--- config.mk ---
export PLATFORM = asap7
export DESIGN_NAME = issue_sched_flat
export DESIGN_NICKNAME = d
export VERILOG_FILES = /design/src/rtl/issue_sched_pkg.sv /design/src/rtl/issue_sched_if.sv /design/src/rtl/issue_queue.sv /design/src/rtl/issue_sched.sv /design/src/flat_wrapper.sv
export SDC_FILE = /design/constraint.sdc
export NUM_CORES = 1
export LEC_CHECK = 0
export BUFFER_PORTS_ARGS = -buffer_cell BUFx3_ASAP7_75t_R
export CAP_MARGIN = 20
export CORE_MARGIN = 1
export CORE_UTILIZATION = 50
export CORNER = BC
export CTS_CLUSTER_DIAMETER = 5
export CTS_CLUSTER_SIZE = 28
export DETAILED_ROUTE_END_ITERATION = 8
export MAX_ROUTING_LAYER = M5
export PLACE_DENSITY = 0.69
export SETUP_SLACK_MARGIN = 15.0
export SLEW_MARGIN = 0
export SYNTH_ARGS = -nofsm -noshare
export SYNTH_HDL_FRONTEND = slang
export SYNTH_HIERARCHICAL = 1
export SYNTH_MINIMUM_KEEP_SIZE = 0
export SYNTH_SLANG_ARGS = --single-unit
--- constraint.sdc ---
# times in ps, capacitances in fF
create_clock -name clk -period 480 [get_ports clk]
set_input_delay 144 -clock clk [delete_from_list [all_inputs] [get_ports clk]]
set_output_delay 144 -clock clk [all_outputs]
set_load 1 [all_outputs]
--- src/rtl/issue_sched_pkg.sv ---
// Shared widths, decode-word field offsets and entry/lane types for the issue scheduler.
package issue_sched_pkg;

   localparam int unsigned PC_W     = 32;
   localparam int unsigned DEC_W    = 16;
   localparam int unsigned QDEPTH   = 4;
   localparam int unsigned PTR_W    = 2;
   localparam int unsigned CNT_W    = 3;
   localparam int unsigned REG_W    = 5;

   // Decode word layout: {rfwe, rd, rt, rs}
   localparam int unsigned RS_LSB   = 0;
   localparam int unsigned RT_LSB   = 5;
   localparam int unsigned RD_LSB   = 10;
   localparam int unsigned RFWE_BIT = 15;

   localparam logic [DEC_W-1:0] DEC_NOP    = '0;
   localparam logic [PC_W-1:0]  BUBBLE_NPC = 32'd4;

   typedef struct packed {
      logic [PC_W-1:0]  pc;
      logic [PC_W-1:0]  npc;
      logic [DEC_W-1:0] dec;
   } entry_t;

   typedef struct packed {
      logic   valid;
      entry_t e;
   } lane_t;

   localparam entry_t ENTRY_BUBBLE = '{pc: '0, npc: BUBBLE_NPC, dec: DEC_NOP};
   localparam lane_t  LANE_BUBBLE  = '{valid: 1'b0, e: ENTRY_BUBBLE};

   function automatic logic raw_hazard(input logic [DEC_W-1:0] older,
                                       input logic [DEC_W-1:0] younger);
      logic [REG_W-1:0] rd;
      rd = older[RD_LSB +: REG_W];
      return older[RFWE_BIT] && (rd != '0) &&
             ((rd == younger[RS_LSB +: REG_W]) || (rd == younger[RT_LSB +: REG_W]));
   endfunction

endpackage

--- src/rtl/issue_sched_if.sv ---
// Enqueue, dispatch and branch-feedback signals of the issue scheduler.
interface issue_sched_if;
   import issue_sched_pkg::*;

   logic [1:0]       in_valid;
   logic [PC_W-1:0]  in_pc0, in_pc1, in_npc0, in_npc1;
   logic [DEC_W-1:0] in_dec0, in_dec1;
   logic             stop;
   logic             br_flag0, br_flag1;
   logic [PC_W-1:0]  br_addr0, br_addr1;

   logic             in_ready;
   logic             d0_valid, d1_valid, d0_num, d1_num;
   logic [PC_W-1:0]  d0_pc, d1_pc, d0_npc, d1_npc;
   logic [DEC_W-1:0] d0_dec, d1_dec;
   logic             kill1;
   logic             redirect_valid;
   logic [PC_W-1:0]  redirect_pc;

   modport master (
      output in_valid, in_pc0, in_pc1, in_npc0, in_npc1, in_dec0, in_dec1, stop,
             br_flag0, br_flag1, br_addr0, br_addr1,
      input  in_ready, d0_valid, d1_valid, d0_num, d1_num, d0_pc, d1_pc,
             d0_npc, d1_npc, d0_dec, d1_dec, kill1, redirect_valid, redirect_pc
   );

   modport slave (
      input  in_valid, in_pc0, in_pc1, in_npc0, in_npc1, in_dec0, in_dec1, stop,
             br_flag0, br_flag1, br_addr0, br_addr1,
      output in_ready, d0_valid, d1_valid, d0_num, d1_num, d0_pc, d1_pc,
             d0_npc, d1_npc, d0_dec, d1_dec, kill1, redirect_valid, redirect_pc
   );

endinterface

--- src/rtl/issue_queue.sv ---
// 4-entry circular FIFO: up to two pushes at tail, two peeks at head, pop 0/1/2, flush.
module issue_queue
   import issue_sched_pkg::*;
(
   input  logic             clk,
   input  logic             rst_s1,
   input  logic [1:0]       push,
   input  entry_t           push0,
   input  entry_t           push1,
   input  logic [1:0]       pop,
   input  logic             flush,
   output entry_t           peek0,
   output entry_t           peek1,
   output logic [CNT_W-1:0] count
);

   entry_t             mem_q [QDEPTH];
   entry_t             mem_d [QDEPTH];
   logic [PTR_W-1:0]   head_q, head_d, tail_q, tail_d;
   logic [CNT_W-1:0]   count_q, count_d;

   always_comb begin
      mem_d   = mem_q;
      head_d  = head_q + pop;
      tail_d  = tail_q + push;
      count_d = count_q + {1'b0, push} - {1'b0, pop};
      if (push != 2'd0) mem_d[tail_q] = push0;
      if (push == 2'd2) mem_d[tail_q + 2'd1] = push1;
      if (flush) begin
         // Empty by advancing head onto tail; writes that cycle are discarded.
         mem_d   = mem_q;
         head_d  = tail_q;
         tail_d  = tail_q;
         count_d = '0;
      end
   end

   always_ff @(posedge clk) begin
      if (!rst_s1) begin
         head_q  <= '0;
         tail_q  <= '0;
         count_q <= '0;
      end else begin
         head_q  <= head_d;
         tail_q  <= tail_d;
         count_q <= count_d;
      end
   end

   always_ff @(posedge clk) begin
      for (int unsigned i = 0; i < QDEPTH; i++) mem_q[i] <= mem_d[i];
   end

   assign peek0 = mem_q[head_q];
   assign peek1 = mem_q[head_q + 2'd1];
   assign count = count_q;

endmodule

--- src/rtl/issue_sched.sv ---
// Dual-lane in-order issue: enqueue into issue_queue, RAW-checked pair dispatch, branch redirect.
module issue_sched
   import issue_sched_pkg::*;
(
   input  logic         clk,
   input  logic         rst_s1,
   issue_sched_if.slave bus
);

   logic [CNT_W-1:0] count;
   entry_t           peek0, peek1, push0, push1;
   logic [1:0]       push, pop;
   logic             redirect, kill1, in_ready, iss0, iss1;
   logic [PC_W-1:0]  redirect_pc;
   lane_t            lane0_q, lane0_d, lane1_q, lane1_d;

   always_comb begin
      redirect    = 1'b0;
      redirect_pc = '0;
      kill1       = 1'b0;
      if (rst_s1 && !bus.stop) begin
         if (lane0_q.valid && bus.br_flag0) begin
            redirect    = 1'b1;
            redirect_pc = bus.br_addr0;
            kill1       = lane1_q.valid;
         end else if (lane1_q.valid && bus.br_flag1) begin
            redirect    = 1'b1;
            redirect_pc = bus.br_addr1;
         end
      end
   end

   assign in_ready = (count <= CNT_W'(2)) && !redirect;

   always_comb begin
      push  = 2'd0;
      push0 = '{pc: bus.in_pc0, npc: bus.in_npc0, dec: bus.in_dec0};
      push1 = '{pc: bus.in_pc1, npc: bus.in_npc1, dec: bus.in_dec1};
      if (in_ready) begin
         case (bus.in_valid)
            2'b11:   push = 2'd2;
            2'b01:   push = 2'd1;
            2'b10: begin
               push  = 2'd1;
               push0 = push1;
            end
            default: push = 2'd0;
         endcase
      end
   end

   always_comb begin
      iss0    = !bus.stop && !redirect && (count != '0);
      iss1    = iss0 && (count >= CNT_W'(2)) && !raw_hazard(peek0.dec, peek1.dec);
      pop     = {1'b0, iss0} + {1'b0, iss1};
      lane0_d = lane0_q;
      lane1_d = lane1_q;
      if (!bus.stop) begin
         lane0_d = iss0 ? '{valid: 1'b1, e: peek0} : LANE_BUBBLE;
         lane1_d = iss1 ? '{valid: 1'b1, e: peek1} : LANE_BUBBLE;
      end
   end

   always_ff @(posedge clk) begin
      if (!rst_s1) begin
         lane0_q <= LANE_BUBBLE;
         lane1_q <= LANE_BUBBLE;
      end else begin
         lane0_q <= lane0_d;
         lane1_q <= lane1_d;
      end
   end

   issue_queue u_queue (
      .clk    (clk),
      .rst_s1 (rst_s1),
      .push   (push),
      .push0  (push0),
      .push1  (push1),
      .pop    (pop),
      .flush  (redirect),
      .peek0  (peek0),
      .peek1  (peek1),
      .count  (count)
   );

   assign bus.in_ready       = in_ready;
   assign bus.redirect_valid = redirect;
   assign bus.redirect_pc    = redirect_pc;
   assign bus.kill1          = kill1;
   assign bus.d0_num         = 1'b0;
   assign bus.d1_num         = 1'b1;
   assign bus.d0_valid       = lane0_q.valid;
   assign bus.d0_pc          = lane0_q.e.pc;
   assign bus.d0_npc         = lane0_q.e.npc;
   assign bus.d0_dec         = lane0_q.e.dec;
   assign bus.d1_valid       = lane1_q.valid;
   assign bus.d1_pc          = lane1_q.e.pc;
   assign bus.d1_npc         = lane1_q.e.npc;
   assign bus.d1_dec         = lane1_q.e.dec;

endmodule
--- src/flat_wrapper.sv ---
// flat-port wrapper written by rule: the top's interface ports become plain ports
module issue_sched_flat import issue_sched_pkg::*;
  (clk, rst_s1, bus_in_valid, bus_in_pc0, bus_in_pc1, bus_in_npc0, bus_in_npc1, bus_in_dec0, bus_in_dec1, bus_stop, bus_br_flag0, bus_br_flag1, bus_br_addr0, bus_br_addr1, bus_in_ready, bus_d0_valid, bus_d1_valid, bus_d0_num, bus_d1_num, bus_d0_pc, bus_d1_pc, bus_d0_npc, bus_d1_npc, bus_d0_dec, bus_d1_dec, bus_kill1, bus_redirect_valid, bus_redirect_pc);
  issue_sched_if bus_i ();
  input  logic clk;
  input  logic rst_s1;
  input wire logic [$bits(bus_i.in_valid)-1:0] bus_in_valid;
  input wire logic [$bits(bus_i.in_pc0)-1:0] bus_in_pc0;
  input wire logic [$bits(bus_i.in_pc1)-1:0] bus_in_pc1;
  input wire logic [$bits(bus_i.in_npc0)-1:0] bus_in_npc0;
  input wire logic [$bits(bus_i.in_npc1)-1:0] bus_in_npc1;
  input wire logic [$bits(bus_i.in_dec0)-1:0] bus_in_dec0;
  input wire logic [$bits(bus_i.in_dec1)-1:0] bus_in_dec1;
  input wire logic [$bits(bus_i.stop)-1:0] bus_stop;
  input wire logic [$bits(bus_i.br_flag0)-1:0] bus_br_flag0;
  input wire logic [$bits(bus_i.br_flag1)-1:0] bus_br_flag1;
  input wire logic [$bits(bus_i.br_addr0)-1:0] bus_br_addr0;
  input wire logic [$bits(bus_i.br_addr1)-1:0] bus_br_addr1;
  output wire logic [$bits(bus_i.in_ready)-1:0] bus_in_ready;
  output wire logic [$bits(bus_i.d0_valid)-1:0] bus_d0_valid;
  output wire logic [$bits(bus_i.d1_valid)-1:0] bus_d1_valid;
  output wire logic [$bits(bus_i.d0_num)-1:0] bus_d0_num;
  output wire logic [$bits(bus_i.d1_num)-1:0] bus_d1_num;
  output wire logic [$bits(bus_i.d0_pc)-1:0] bus_d0_pc;
  output wire logic [$bits(bus_i.d1_pc)-1:0] bus_d1_pc;
  output wire logic [$bits(bus_i.d0_npc)-1:0] bus_d0_npc;
  output wire logic [$bits(bus_i.d1_npc)-1:0] bus_d1_npc;
  output wire logic [$bits(bus_i.d0_dec)-1:0] bus_d0_dec;
  output wire logic [$bits(bus_i.d1_dec)-1:0] bus_d1_dec;
  output wire logic [$bits(bus_i.kill1)-1:0] bus_kill1;
  output wire logic [$bits(bus_i.redirect_valid)-1:0] bus_redirect_valid;
  output wire logic [$bits(bus_i.redirect_pc)-1:0] bus_redirect_pc;
  assign bus_i.in_valid = bus_in_valid;
  assign bus_i.in_pc0 = bus_in_pc0;
  assign bus_i.in_pc1 = bus_in_pc1;
  assign bus_i.in_npc0 = bus_in_npc0;
  assign bus_i.in_npc1 = bus_in_npc1;
  assign bus_i.in_dec0 = bus_in_dec0;
  assign bus_i.in_dec1 = bus_in_dec1;
  assign bus_i.stop = bus_stop;
  assign bus_i.br_flag0 = bus_br_flag0;
  assign bus_i.br_flag1 = bus_br_flag1;
  assign bus_i.br_addr0 = bus_br_addr0;
  assign bus_i.br_addr1 = bus_br_addr1;
  assign bus_in_ready = bus_i.in_ready;
  assign bus_d0_valid = bus_i.d0_valid;
  assign bus_d1_valid = bus_i.d1_valid;
  assign bus_d0_num = bus_i.d0_num;
  assign bus_d1_num = bus_i.d1_num;
  assign bus_d0_pc = bus_i.d0_pc;
  assign bus_d1_pc = bus_i.d1_pc;
  assign bus_d0_npc = bus_i.d0_npc;
  assign bus_d1_npc = bus_i.d1_npc;
  assign bus_d0_dec = bus_i.d0_dec;
  assign bus_d1_dec = bus_i.d1_dec;
  assign bus_kill1 = bus_i.kill1;
  assign bus_redirect_valid = bus_i.redirect_valid;
  assign bus_redirect_pc = bus_i.redirect_pc;
  issue_sched u_core (.clk(clk), .rst_s1(rst_s1), .bus(bus_i));
endmodule
==> flow_summary.json, run 1 <==
{
  "first_iter_violations": 705,
  "cts_buffers": 82,
  "die_y_um": 31.7,
  "ys_ff_latch": 489,
  "worstReg2RegEnd": "u_core/u_queue/count[2]$_SDFF_PP0_",
  "min_path_cells": 1,
  "ios": 430,
  "first_global_vias": 29600,
  "yosysWarnings": 34,
  "pwr_density_cell_mw_per_mm2": 21900,
  "final_common_cell": "AO21x1",
  "fp.dieW_um": 31.7,
  "ctsHtreeMaxLevel": 3,
  "required_ps": 336,
  "min-delay-start": "u_core/u_queue/mem_q[264]$_DFFE_PN_",
  "hpwlAfterDp_um": 7170,
  "drt-pass1-iter-count": 4,
  "top_layer": "M5",
  "min_to": "u_core/u_queue/mem_q[264]$_DFFE_PN_",
  "worst_r2r_path_depth": 14,
  "r2r_setup_slack_ps": 53,
  "worstPathBufferInverterCount": 4,
  "dr_wl_m4_um": 1090,
  "dpl_cell_area_sq_um": 462,
  "cts-resized-gates": 0,
  "gp_congestion": 0.643,
  "cts_buffer_depth": 3,
  "grt_pass1_wl_um": 17000,
  "drc": 0,
  "max_freq_mhz": 2230,
  "cpMaxStageDelayCell": "AND2x2",
  "wl_per_cell_um": 2.73,
  "arrival_ps": 305,
  "period_needed_ps": 449,
  "grt_max_degree": 114,
  "core-area_sq_um": 871,
  "clock_latency_ps": 77,
  "maxCapViolCount": 0,
  "path_class": "in -> out",
  "slew_viol_final": 10,
  "track_usage_pct": 17.4,
  "rows": 109,
  "finalCritPeriodShare_pct": 93.6,
  "cts_tree": "built",
  "cp_common_cell": "BUFx3",
  "viasPerCell": 7.95,
  "max_stage_delay_ps": 33,
  "die_area_sq_mm": 0.00100,
  "ant_nets": 0,
  "cp_top_family": "buffers and inverters",
  "cts_num_sinks": 489,
  "initial_core_util_pct": 50.5,
  "hold_violations": 0,
  "path_clk_slew_ps": 9,
  "clock_skew_ps": 8.56,
  "syn_nets": 3827,
  "r2r-start": "u_core/u_queue/head_q[1]$_SDFF_PN0_",
  "layout_common_cells": "AO21x1 (518), DFFHQNx1 (487), BUFx3 (458)",
  "critPathMaxFanout": 40,
  "dr_wl_m3_um": 5470,
  "yosys_most_used_dff": "DFFHQNx1",
  "cts_setup_buffers": 0,
  "fin_area_sq_um": 500,
  "endpoint_kind": "output port",
  "finalSetupViolations": 0,
  "vias": 33100,
  "syn2layout_area_growth_pct": 13.6,
  "crit_chain": "BUFx3, INVx2, NAND2x1, NOR2x2, BUFx3, AND2x2, BUFx3",
  "p_leak_nw": 341,
  "synthCells": 3594,
  "port_buffers": 427,
  "globalRouteOverflowTotal": 0,
  "drt-total-wl_um": 11400,
  "nets": 4061,
  "avgSynthCellArea_sq_um": 0.122,
  "ir_worst_vdd_uv": 7020,
  "status": "complete, but fails checks",
  "hold_path.class": "reg -> reg",
  "fin_tns_setup_ps": 0,
  "diodes": 0,
  "rsz0062_at_grt": "false",
  "cp-start-kind": "primary input",
  "wl_m2_um": 4470,
  "ys_seq_area_share_pct": 32.4,
  "worstMarginPinSlew_ps": 326,
  "yosysUniqueCellTypes": 39,
  "root_buffer": "BUFx8",
  "netlist_area_sq_um": 440,
  "drive_gt1_share_pct": 39.5,
  "slew_headroom_pct": -1.99,
  "synthArstFlopShare_pct": 0,
  "violations": "slew limit"
}
[metrics by stage]
| step | utilization, % | setup WS, ps | hold WS, ps | power [mW] | cells |
|---|---|---|---|---|---|
| 2_1_floorplan | - | 55.7 | 34.3 | 7.43 | 3594 |
| 3_3_place_gp | 53.0 | 42.1 | 35.2 | 8.01 | 4016 |
| 3_5_place_dp | 53.0 | 32.8 | 35.4 | 8.03 | 4016 |
| 4_1_cts | 57.3 | 32.3 | 35.7 | 10.9 | 4168 |
| 5_1_grt | 57.4 | 16.1 | 35.9 | 11.2 | 4169 |
| 6_report | 57.4 | 30.8 | 35.5 | 10.9 | 4169 |
[registers in the layout, summed over array words and instances, names as in the netlist]
signal,count
u_core/u_queue/mem_q,320
u_core/bus.d0_npc,32
u_core/bus.d0_valid,1
u_core/u_queue/count,3
u_core/bus.d1_dec,16
u_core/bus.d1_pc,32
u_core/bus.d1_valid,1
u_core/u_queue/tail_q,2
u_core/bus.d1_npc,32
u_core/u_queue/head_q,2
u_core/bus.d0_pc,32
u_core/bus.d0_dec,16
[cell type report]
type | instances | area [sq um]
Clock buffer | 123 | 33.7
Multi-Input combinational cell | 2417 | 249
Fill cell | 4641 | 371
Tie cell | 2 | 0.0875
Inverter | 339 | 15.1
Tap cell | 273 | 7.96
Timing Repair Buffer | 497 | 47.4
Clock inverter | 29 | 3.57
Sequential cell | 489 | 143
[report_power, final]
group / total (mW) / leakage, nW / internal [mW] / switching (mW)
Sequential: 3.36 / 75.6 / 2.75 / 0.606
Combinational: 4.68 / 230 / 2.47 / 2.21
Clock: 2.89 / 35.6 / 2.00 / 0.889
Total: 10.9 / 341 / 7.22 / 3.71
[worst register-to-register path: stages, from the launching register on]
cell and delay [ps]:
DFFHQNx3 49, INVx3 36, BUFx3 70, OA211x2 55, AO21x1 21, NAND2x1 12
AO21x2 16, NAND2x1 10, AND2x2 20, XNOR2x2 21, OR2x2 19, FAx1 18
XNOR2x2 28, XNOR2x2 20, AND3x1 17
[how the worst max path moves through the flow]
stage	startpoint	to	slack (ps)	depth (start not counted)
after detailed placement	bus_stop	u_core/u_queue/mem_q[7]$_DFFE_PN_	33	10
after floorplan	u_core/u_queue/head_q[0]$_SDFF_PN0_	u_core/u_queue/count[2]$_SDFF_PP0_	56	19
after global routing	u_core/bus.d0_valid$_SDFFE_PN0N_	bus_redirect_pc[11]	16	6
after global placement	bus_stop	bus_redirect_pc[15]	42	7
after CTS	u_core/bus.d0_valid$_SDFFE_PN0N_	bus_redirect_pc[11]	32	6
final	bus_stop	bus_redirect_pc[11]	31	7
[cells in the mapped netlist, types with 2 or more instances]
master / number / area, sq um
OR5x1: 3 / 0.350
INVx1: 331 / 14.5
AND2x2: 413 / 36.1
AO21x1: 519 / 45.4
NAND2x1: 329 / 28.8
AND4x2: 2 / 0.233
OA211x2: 166 / 19.4
NOR2x1: 82 / 7.17
BUFx4f: 8 / 0.933
AO22x1: 80 / 10.5
XOR2x2: 10 / 1.60
OAI21x1: 80 / 9.33
INVx2: 6 / 0.350
BUFx2: 234 / 17.1
AND2x4: 24 / 3.50
XNOR2x2: 7 / 1.12
BUFx3: 42 / 3.67
AND3x1: 38 / 3.32
OA21x2: 164 / 16.7
BUFx6f: 45 / 6.56
AO32x1: 80 / 9.33
DFFHQNx1: 489 / 143
OAI22x1: 160 / 23.3
AOI22x1: 161 / 23.5
AND4x1: 2 / 0.204
FAx1: 2 / 0.408
AO211x2: 2 / 0.467
OR2x2: 83 / 7.26
OR3x1: 5 / 0.437
BUFx12f: 18 / 4.72
[repair_timing]
item                                   4_1_cts  5_1_grt
hold buffers                                 0        0
endpoints found under the hold margin        0        0
setup endpoints to repair                    0        2
[logic make-up (layout without fill, tap and decap cells)]
group	count (synthesis)	after routing	synth area share, %
AOI/OAI and AO/OA	1413	1413	35.9
DFF	489	489	32.4
and+or+nand+nor	985	985	20.0
buffers and inverters	686	988	10.9
xor gates and xnor gates	17	17	0.620
other	2	2	0.0199
adders and majority gates	2	2	0.0928
[per-layer routing]
layer  vias up  GRT usage, %
M5           0          2.87
M6           0             -
M3        2008          27.0
M1       12800             -
M4         363          3.51
M7           -             -
M2       17900          31.5
Note: power is estimated with default switching activity, not from simulation.
==> run 2, diff against run 1 <==
SYNTH_HIERARCHICAL = unset   (was 1)
SYNTH_MINIMUM_KEEP_SIZE = unset   (was 0)
==> run 2 against run 1 <==
The run now ends clean. Via count down 0.17%. Non-clock buffer count down 1. Worst hold slack better by 12 ps. Worst setup slack worse by 26 ps. Area after synthesis down 8.4%. Combinational power up 15%. Sequential share of layout area up 2.0 points. Critical path depth unchanged. Critical path type is now reg -> reg. Critical endpoint is now u_core.bus.d1_pc[1]$_SDFFE_PN0N_. Highest routed layer unchanged.
==> flow_summary.json, run 2 <==
{
  "max_freq_mhz": 2110,
  "ios": 430,
  "drt-total-wl_um": 11600,
  "dr_wl_m3_um": 5600,
  "path_clk_slew_ps": 9,
  "syn2layout_area_growth_pct": 15.7,
  "maxCapViolCount": 0,
  "avgSynthCellArea_sq_um": 0.124,
  "cts_buffer_depth": 3,
  "ys_top_cells_by_area": "DFFHQNx1 (35%), AO221x1 (12%), OA21x2 (9.4%)",
  "worstPathBufferInverterCount": 4,
  "r2r-start": "u_core.u_queue.head_q[0]$_SDFF_PN0_",
  "max_stage_delay_ps": 84,
  "die_area_sq_um": 923,
  "largest_reg_flops": 320,
  "grt_use_m2_pct": 32.6,
  "critPathMaxFanout": 82,
  "cts_num_sinks": 489,
  "root_buffer": "BUFx8",
  "initial_core_util_pct": 50.6,
  "period_needed_ps": 475,
  "die_y_um": 30.4,
  "cts_hold_buf": 0,
  "synthArstFlopShare_pct": 0,
  "slew_viol_final": 0,
  "r2r_setup_slack_ps": 5,
  "crit_chain": "BUFx6f, BUFx6f, INVx3, BUFx6f, OA211x2, OA21x2, OA21x2",
  "worstMarginPinSlew_ps": 277,
  "track_usage_pct": 18.8,
  "hold_path.class": "reg -> reg",
  "grt_pass1_wl_um": 16900,
  "final_common_cell": "DFFHQNx1",
  "cpMaxStageDelayCell": "INVx3",
  "m3_usage_pct": 30.0,
  "fin_area_sq_um": 466,
  "dr_wl_m4_um": 1420,
  "largest_register": "u_core.u_queue.mem_q",
  "drt-pass1-iter-count": 5,
  "vias": 33100,
  "fp.dieW_um": 30.4,
  "drive_gt1_share_pct": 45.3,
  "synth_common_cells": "DFFHQNx1 (489), OA21x2 (370), INVx1 (354)",
  "yosys_most_used_dff": "DFFHQNx1",
  "cts_buffers": 76,
  "stdcell_count": 3838,
  "rsz0062_at_grt": "false",
  "place_ws_ps": 28.1,
  "path_class": "reg -> reg",
  "grt.busiest_layer": "M2",
  "finalCritPeriodShare_pct": 98.9,
  "finalSetupViolations": 0,
  "fin_tns_setup_ps": 0,
  "wl_per_cell_um": 3.02,
  "p_leak_nw": 307,
  "pwr_density_cell_mw_per_mm2": 24400,
  "diodes": 0,
  "layout_common_cells": "DFFHQNx1 (487), BUFx3 (458), OA21x2 (370)",
  "cp-start-kind": "flop",
  "yosys.cell_count.top_type": "DFFHQNx1",
  "grt_max_degree": 164,
  "port_buffers": 427,
  "hold_violations": 0,
  "core-area_sq_um": 796,
  "endpoint_kind": "flop",
  "ys_ff_latch": 489,
  "synthCells": 3256,
  "yosysUniqueCellTypes": 37,
  "synth_top_cell_area_share_pct": 35.4,
  "first_iter_violations": 1094,
  "cp_common_cell": "BUFx6f",
  "utilization_pct": 58.6,
  "crit_start": "u_core.u_queue.head_q[0]$_SDFF_PN0_",
  "nFillCells": 4002,
  "ys_seq_area_share_pct": 35.4,
  "ctsHtreeMaxLevel": 3,
  "finalPower_mw": 11.4,
  "globalRouteOverflowTotal": 0,
  "hold_slack_ps": 47.8,
  "yosysTopAreaCell": "DFFHQNx1",
  "rows": 104,
  "dpl_cell_area_sq_um": 431,
  "worstReg2RegEnd": "u_core.bus.d1_pc[1]$_SDFFE_PN0N_",
  "critical_path_depth": 7,
  "use_m4_pct": 3.15,
  "slew_headroom_pct": 13.5,
  "hpwlAfterDp_um": 7270,
  "cp_top_family": "buffers and inverters",
  "ant_nets": 0,
  "status": "complete, no violations",
  "required_ps": 543,
  "multi_input_area_sq_um": 220,
  "clock_skew_ps": 8.94,
  "placed_cells": 3697,
  "drc": 0,
  "wl_m2_um": 3990,
  "yosysWarnings": 1,
  "arrival_ps": 538,
  "viasPerCell": 8.62,
  "critPathCapture": "u_core.bus.d1_pc[1]$_SDFFE_PN0N_",
  "nets": 3749,
  "syn_nets": 3489,
  "worst_r2r_path_depth": 7,
  "ir_worst_vdd_uv": 8150,
  "gp_congestion": 0.655,
  "ff_latch_area_sq_um": 143,
  "first_global_vias": 29300,
  "netlist_area_sq_um": 403,
  "layout_setup_ws_ps": 5.10,
  "cts_tree": "built",
  "clock_latency_ps": 77
}
run 2: how the worst min path moves through the flow:
stage	start	end	slack (ps)	cells past startpoint
after global routing	u_core.u_queue.mem_q[194]$_DFFE_PN_	u_core.u_queue.mem_q[194]$_DFFE_PN_	49	2
after detailed placement	u_core.bus.d1_npc[2]$_SDFFE_PN1N_	u_core.bus.d1_npc[2]$_SDFFE_PN1N_	47	2
final	u_core.u_queue.mem_q[76]$_DFFE_PN_	u_core.u_queue.mem_q[76]$_DFFE_PN_	48	2
after CTS	u_core.u_queue.mem_q[76]$_DFFE_PN_	u_core.u_queue.mem_q[76]$_DFFE_PN_	48	2
after global placement	u_core.u_queue.mem_q[77]$_DFFE_PN_	u_core.u_queue.mem_q[77]$_DFFE_PN_	47	2
after floorplan	u_core.bus.d0_npc[2]$_SDFFE_PN1N_	u_core.bus.d0_npc[2]$_SDFFE_PN1N_	46	3
run 2: worst min-delay path, stage by stage, from the launching register on:
cell      delay [ps]
DFFHQNx1          34
INVx1              8
OA21x2            17
run 2: power breakdown:
part	switching, mW	internal, mW
Clock	0.882	1.78
Sequential	0.487	2.85
Combinational	2.58	2.81
Total	3.95	7.44
run 2: layout make-up:
cell class	instances	share of cell area (%)
Clock buffer	108	6.36
Inverter	357	3.38
Tap cell	261	1.63
Tie cell	2	0.0188
Multi-Input combinational cell	2094	47.1
Sequential cell	489	30.6
Timing Repair Buffer	496	9.92
Clock inverter	31	0.985
run 2: what timing repair did:
action | 4_1_cts | 5_1_grt
endpoints found under the setup margin | 0 | 1
resized for setup | 0 | 2
setup buffers | 0 | 0
run 2: cells by family after synthesis:
group / after synthesis / share of synthesized area [%]
AND/OR/NAND/NOR: 826 / 18.0
AO/OA/AOI/OAI: 1250 / 35.7
adder cells (fa/ha/maj): 4 / 0.166
buffers and inverters: 671 / 10.2
other: 2 / 0.0217
flip-flops: 489 / 35.4
XOR/XNOR: 14 / 0.561
run 2: routing by layer:
layer	vias to the layer above	share of wire [%]
M7	-	0
M6	0	0
M5	0	5.0
M4	534	12
M3	2869	48
M2	17700	34
M1	12000	-
==> run 3, diff against run 2 <==
ABC_AREA = 1   (was unset)
==> run 3 against run 2 <==
The flow now finishes with violations (slew limit). First-iteration DRC count is 12% higher. Worst hold slack worse by 1.7 ps. Die area is 0.16% higher. Clock skew is 0.44 ps lower. Area after synthesis is 0.17% higher. Largest power group unchanged.
==> flow_summary.json, run 3 <==
{
  "grt_use_m2_pct": 34.8,
  "cpMaxStageDelayCell": "AO21x1",
  "cts-resized-gates": 0,
  "status": "complete, but fails checks",
  "hold_violations": 0,
  "worst_r2r_path_depth": 14,
  "fin_tns_setup_ps": 0,
  "vias": 32900,
  "rows": 104,
  "final_common_cell": "AO21x1",
  "finalCritPeriodShare_pct": 96.1,
  "place_ws_ps": 31.5,
  "initial_core_util_pct": 50.7,
  "max_stage_delay_ps": 35,
  "cts_buffer_depth": 3,
  "ys_top_cells_by_area": "DFFHQNx1 (35%), AO21x1 (12%), AO221x1 (9.9%)",
  "violations": "slew limit",
  "clock_skew_ps": 8.50,
  "yosys_most_used_dff": "DFFHQNx1",
  "cp-start-kind": "primary input",
  "synthArstFlopShare_pct": 0,
  "worstMarginPinSlew_ps": 326,
  "min_path_cells": 3,
  "gp_congestion": 0.641,
  "syn_nets": 3602,
  "grt_pass1_wl_um": 17600,
  "cts_num_sinks": 489,
  "yosysTopAreaCell": "DFFHQNx1",
  "netlist_area_sq_um": 404,
  "first_iter_violations": 1222,
  "cts_tree": "built",
  "ctsHtreeMaxLevel": 3,
  "syn2layout_area_growth_pct": 15.2,
  "port_buffers": 427,
  "layout_common_cells": "AO21x1 (535), DFFHQNx1 (487), BUFx3 (462)",
  "r2r-start": "u_core.u_queue.head_q[1]$_SDFF_PN0_",
  "yosys.cell_count.top_type": "AO21x1",
  "first_global_vias": 30000,
  "path_class": "in -> out",
  "slew_headroom_pct": -1.85,
  "drive_gt1_share_pct": 33.9,
  "ys_seq_area_share_pct": 35.3,
  "crit_chain": "BUFx3, INVx3, NAND2x1, AO21x1, INVx1, BUFx3, AND2x2, BUFx3",
  "fp.dieW_um": 30.4,
  "worstPathBufferInverterCount": 5,
  "pwr_density_cell_mw_per_mm2": 22200,
  "diodes": 0,
  "root_buffer": "BUFx8",
  "yosysUniqueCellTypes": 40,
  "hpwlAfterDp_um": 7340,
  "period_needed_ps": 461,
  "ios": 430,
  "maxCapViolCount": 0,
  "critical_path_depth": 8,
  "ant_nets": 0,
  "drc": 0,
  "cts_setup_buffers": 0,
  "rsz0062_at_grt": "false",
  "worstReg2RegEnd": "u_core.u_queue.count[2]$_SDFF_PP0_",
  "track_usage_pct": 19.8,
  "largest_register": "u_core.u_queue.mem_q",
  "crit_start": "bus_stop",
  "m3_usage_pct": 31.6,
  "ir_worst_vdd_uv": 9050,
  "critPathCapture": "bus_redirect_pc[28]",
  "p_leak_nw": 295,
  "arrival_ps": 317,
  "finalSetupViolations": 0,
  "required_ps": 336,
  "cts_buffers": 69,
  "core-area_sq_um": 796,
  "drt-pass1-iter-count": 6,
  "nets": 3876,
  "cp_common_cell": "BUFx3",
  "endpoint_kind": "output port",
  "critPathMaxFanout": 35,
  "synthCells": 3369,
  "yosysWarnings": 1,
  "clock_latency_ps": 75,
  "ys_ff_latch": 489,
  "wl_per_cell_um": 3.06,
  "nFillCells": 4104,
  "synth_top_cell_area_share_pct": 35.3,
  "layout_setup_ws_ps": 18.7,
  "viasPerCell": 8.33,
  "grt.busiest_layer": "M2",
  "largest_reg_flops": 320,
  "drt-total-wl_um": 12100,
  "globalRouteOverflowTotal": 0,
  "grt_max_degree": 125,
  "hold_path.class": "reg -> reg",
  "die_y_um": 30.4,
  "cp_top_family": "buffers and inverters",
  "avgSynthCellArea_sq_um": 0.120,
  "max_freq_mhz": 2170,
  "cts_hold_buf": 0,
  "slew_viol_final": 9,
  "die_area_sq_um": 925,
  "use_m4_pct": 3.46,
  "r2r_setup_slack_ps": 48,
  "synth_common_cells": "AO21x1 (535), DFFHQNx1 (489), INVx1 (457)",
  "path_clk_slew_ps": 8
}
## run 3: cell count changes after synthesis, moves of 84 or more
| cell | before | now |
|---|---|---|
| AND2x2 | 280 | 403 |
| AO21x1 | 219 | 535 |
| AO22x1 | 17 | 146 |
| INVx1 | 354 | 457 |
| NAND2x1 | 302 | 218 |
| OA211x2 | 297 | 32 |
| OA21x2 | 370 | 157 |
## run 3: worst min-delay path by stage
stage / end / startpoint
floorplan: u_core.u_queue.mem_q[11]$_DFFE_PN_ / u_core.u_queue.mem_q[11]$_DFFE_PN_
global placement: u_core.u_queue.mem_q[11]$_DFFE_PN_ / u_core.u_queue.mem_q[11]$_DFFE_PN_
detailed placement: u_core.u_queue.mem_q[11]$_DFFE_PN_ / u_core.u_queue.mem_q[11]$_DFFE_PN_
CTS: u_core.u_queue.mem_q[11]$_DFFE_PN_ / u_core.u_queue.mem_q[11]$_DFFE_PN_
global route: u_core.u_queue.mem_q[11]$_DFFE_PN_ / u_core.u_queue.mem_q[11]$_DFFE_PN_
finish: u_core.bus.d0_pc[28]$_SDFFE_PN0N_ / u_core.bus.d0_pc[28]$_SDFFE_PN0N_
## run 3: layout make-up
type	instances	area, sq um	share of cell area [%]
clock buffer	102	27.5	5.92
inverter	463	20.5	4.41
sequential	489	143	30.7
timing repair buffer	491	45.0	9.68
tie	2	0.0875	0.0188
clock inverter	18	2.70	0.580
multi-input combinational	2127	219	47.1
tap	261	7.61	1.64
## run 3: metal layers
metal	vias up	routed length [um]
M7	-	0
M6	0	0
M2	17600	4120
M5	0	449
M3	2917	5830
M1	12000	-
M4	400	1680
## run 3: report_power, final
part	internal, mW	leakage, nW	total (mW)	switching [mW]
combinational	2.39	188	4.66	2.27
clock	1.63	29.0	2.43	0.799
sequential	2.77	77.4	3.24	0.473
## run 3: cell families (layout without fill, tap and decap cells)
logic type      count (synthesis)  after routing  synth area share (%)
flops                         489            489                  35.3
compound gates               1273           1273                  35.0
buf+inv                       751           1074                  10.5
xor+xnor                       13             13                 0.520
simple gates                  838            838                  18.4
other cells                     2              2                0.0217
fa+ha+maj                       3              3                 0.134
## run 3: worst min-delay path: cells and delay by family (launching register included)
kind,cells,cell delay (ps)
DFF,1,34
AOI/OAI and AO/OA,1,7
and+or+nand+nor,1,8
buffers and inverters,1,8
## run 3: metrics by stage
| stage | utilization, % | power [mW] | std cells | cell area (sq um) | hold WS [ps] |
|---|---|---|---|---|---|
| after floorplan | - | 6.86 | 3369 | 404 | 44.1 |
| after global placement | 54.5 | 7.80 | 3831 | 434 | 45.1 |
| after detailed placement | 54.5 | 7.85 | 3831 | 434 | 45.3 |
| after CTS | 58.3 | 10.3 | 3951 | 464 | 46.0 |
| after global routing | 58.4 | 10.6 | 3953 | 465 | 46.8 |
| final | 58.4 | 10.3 | 3953 | 465 | 46.1 |
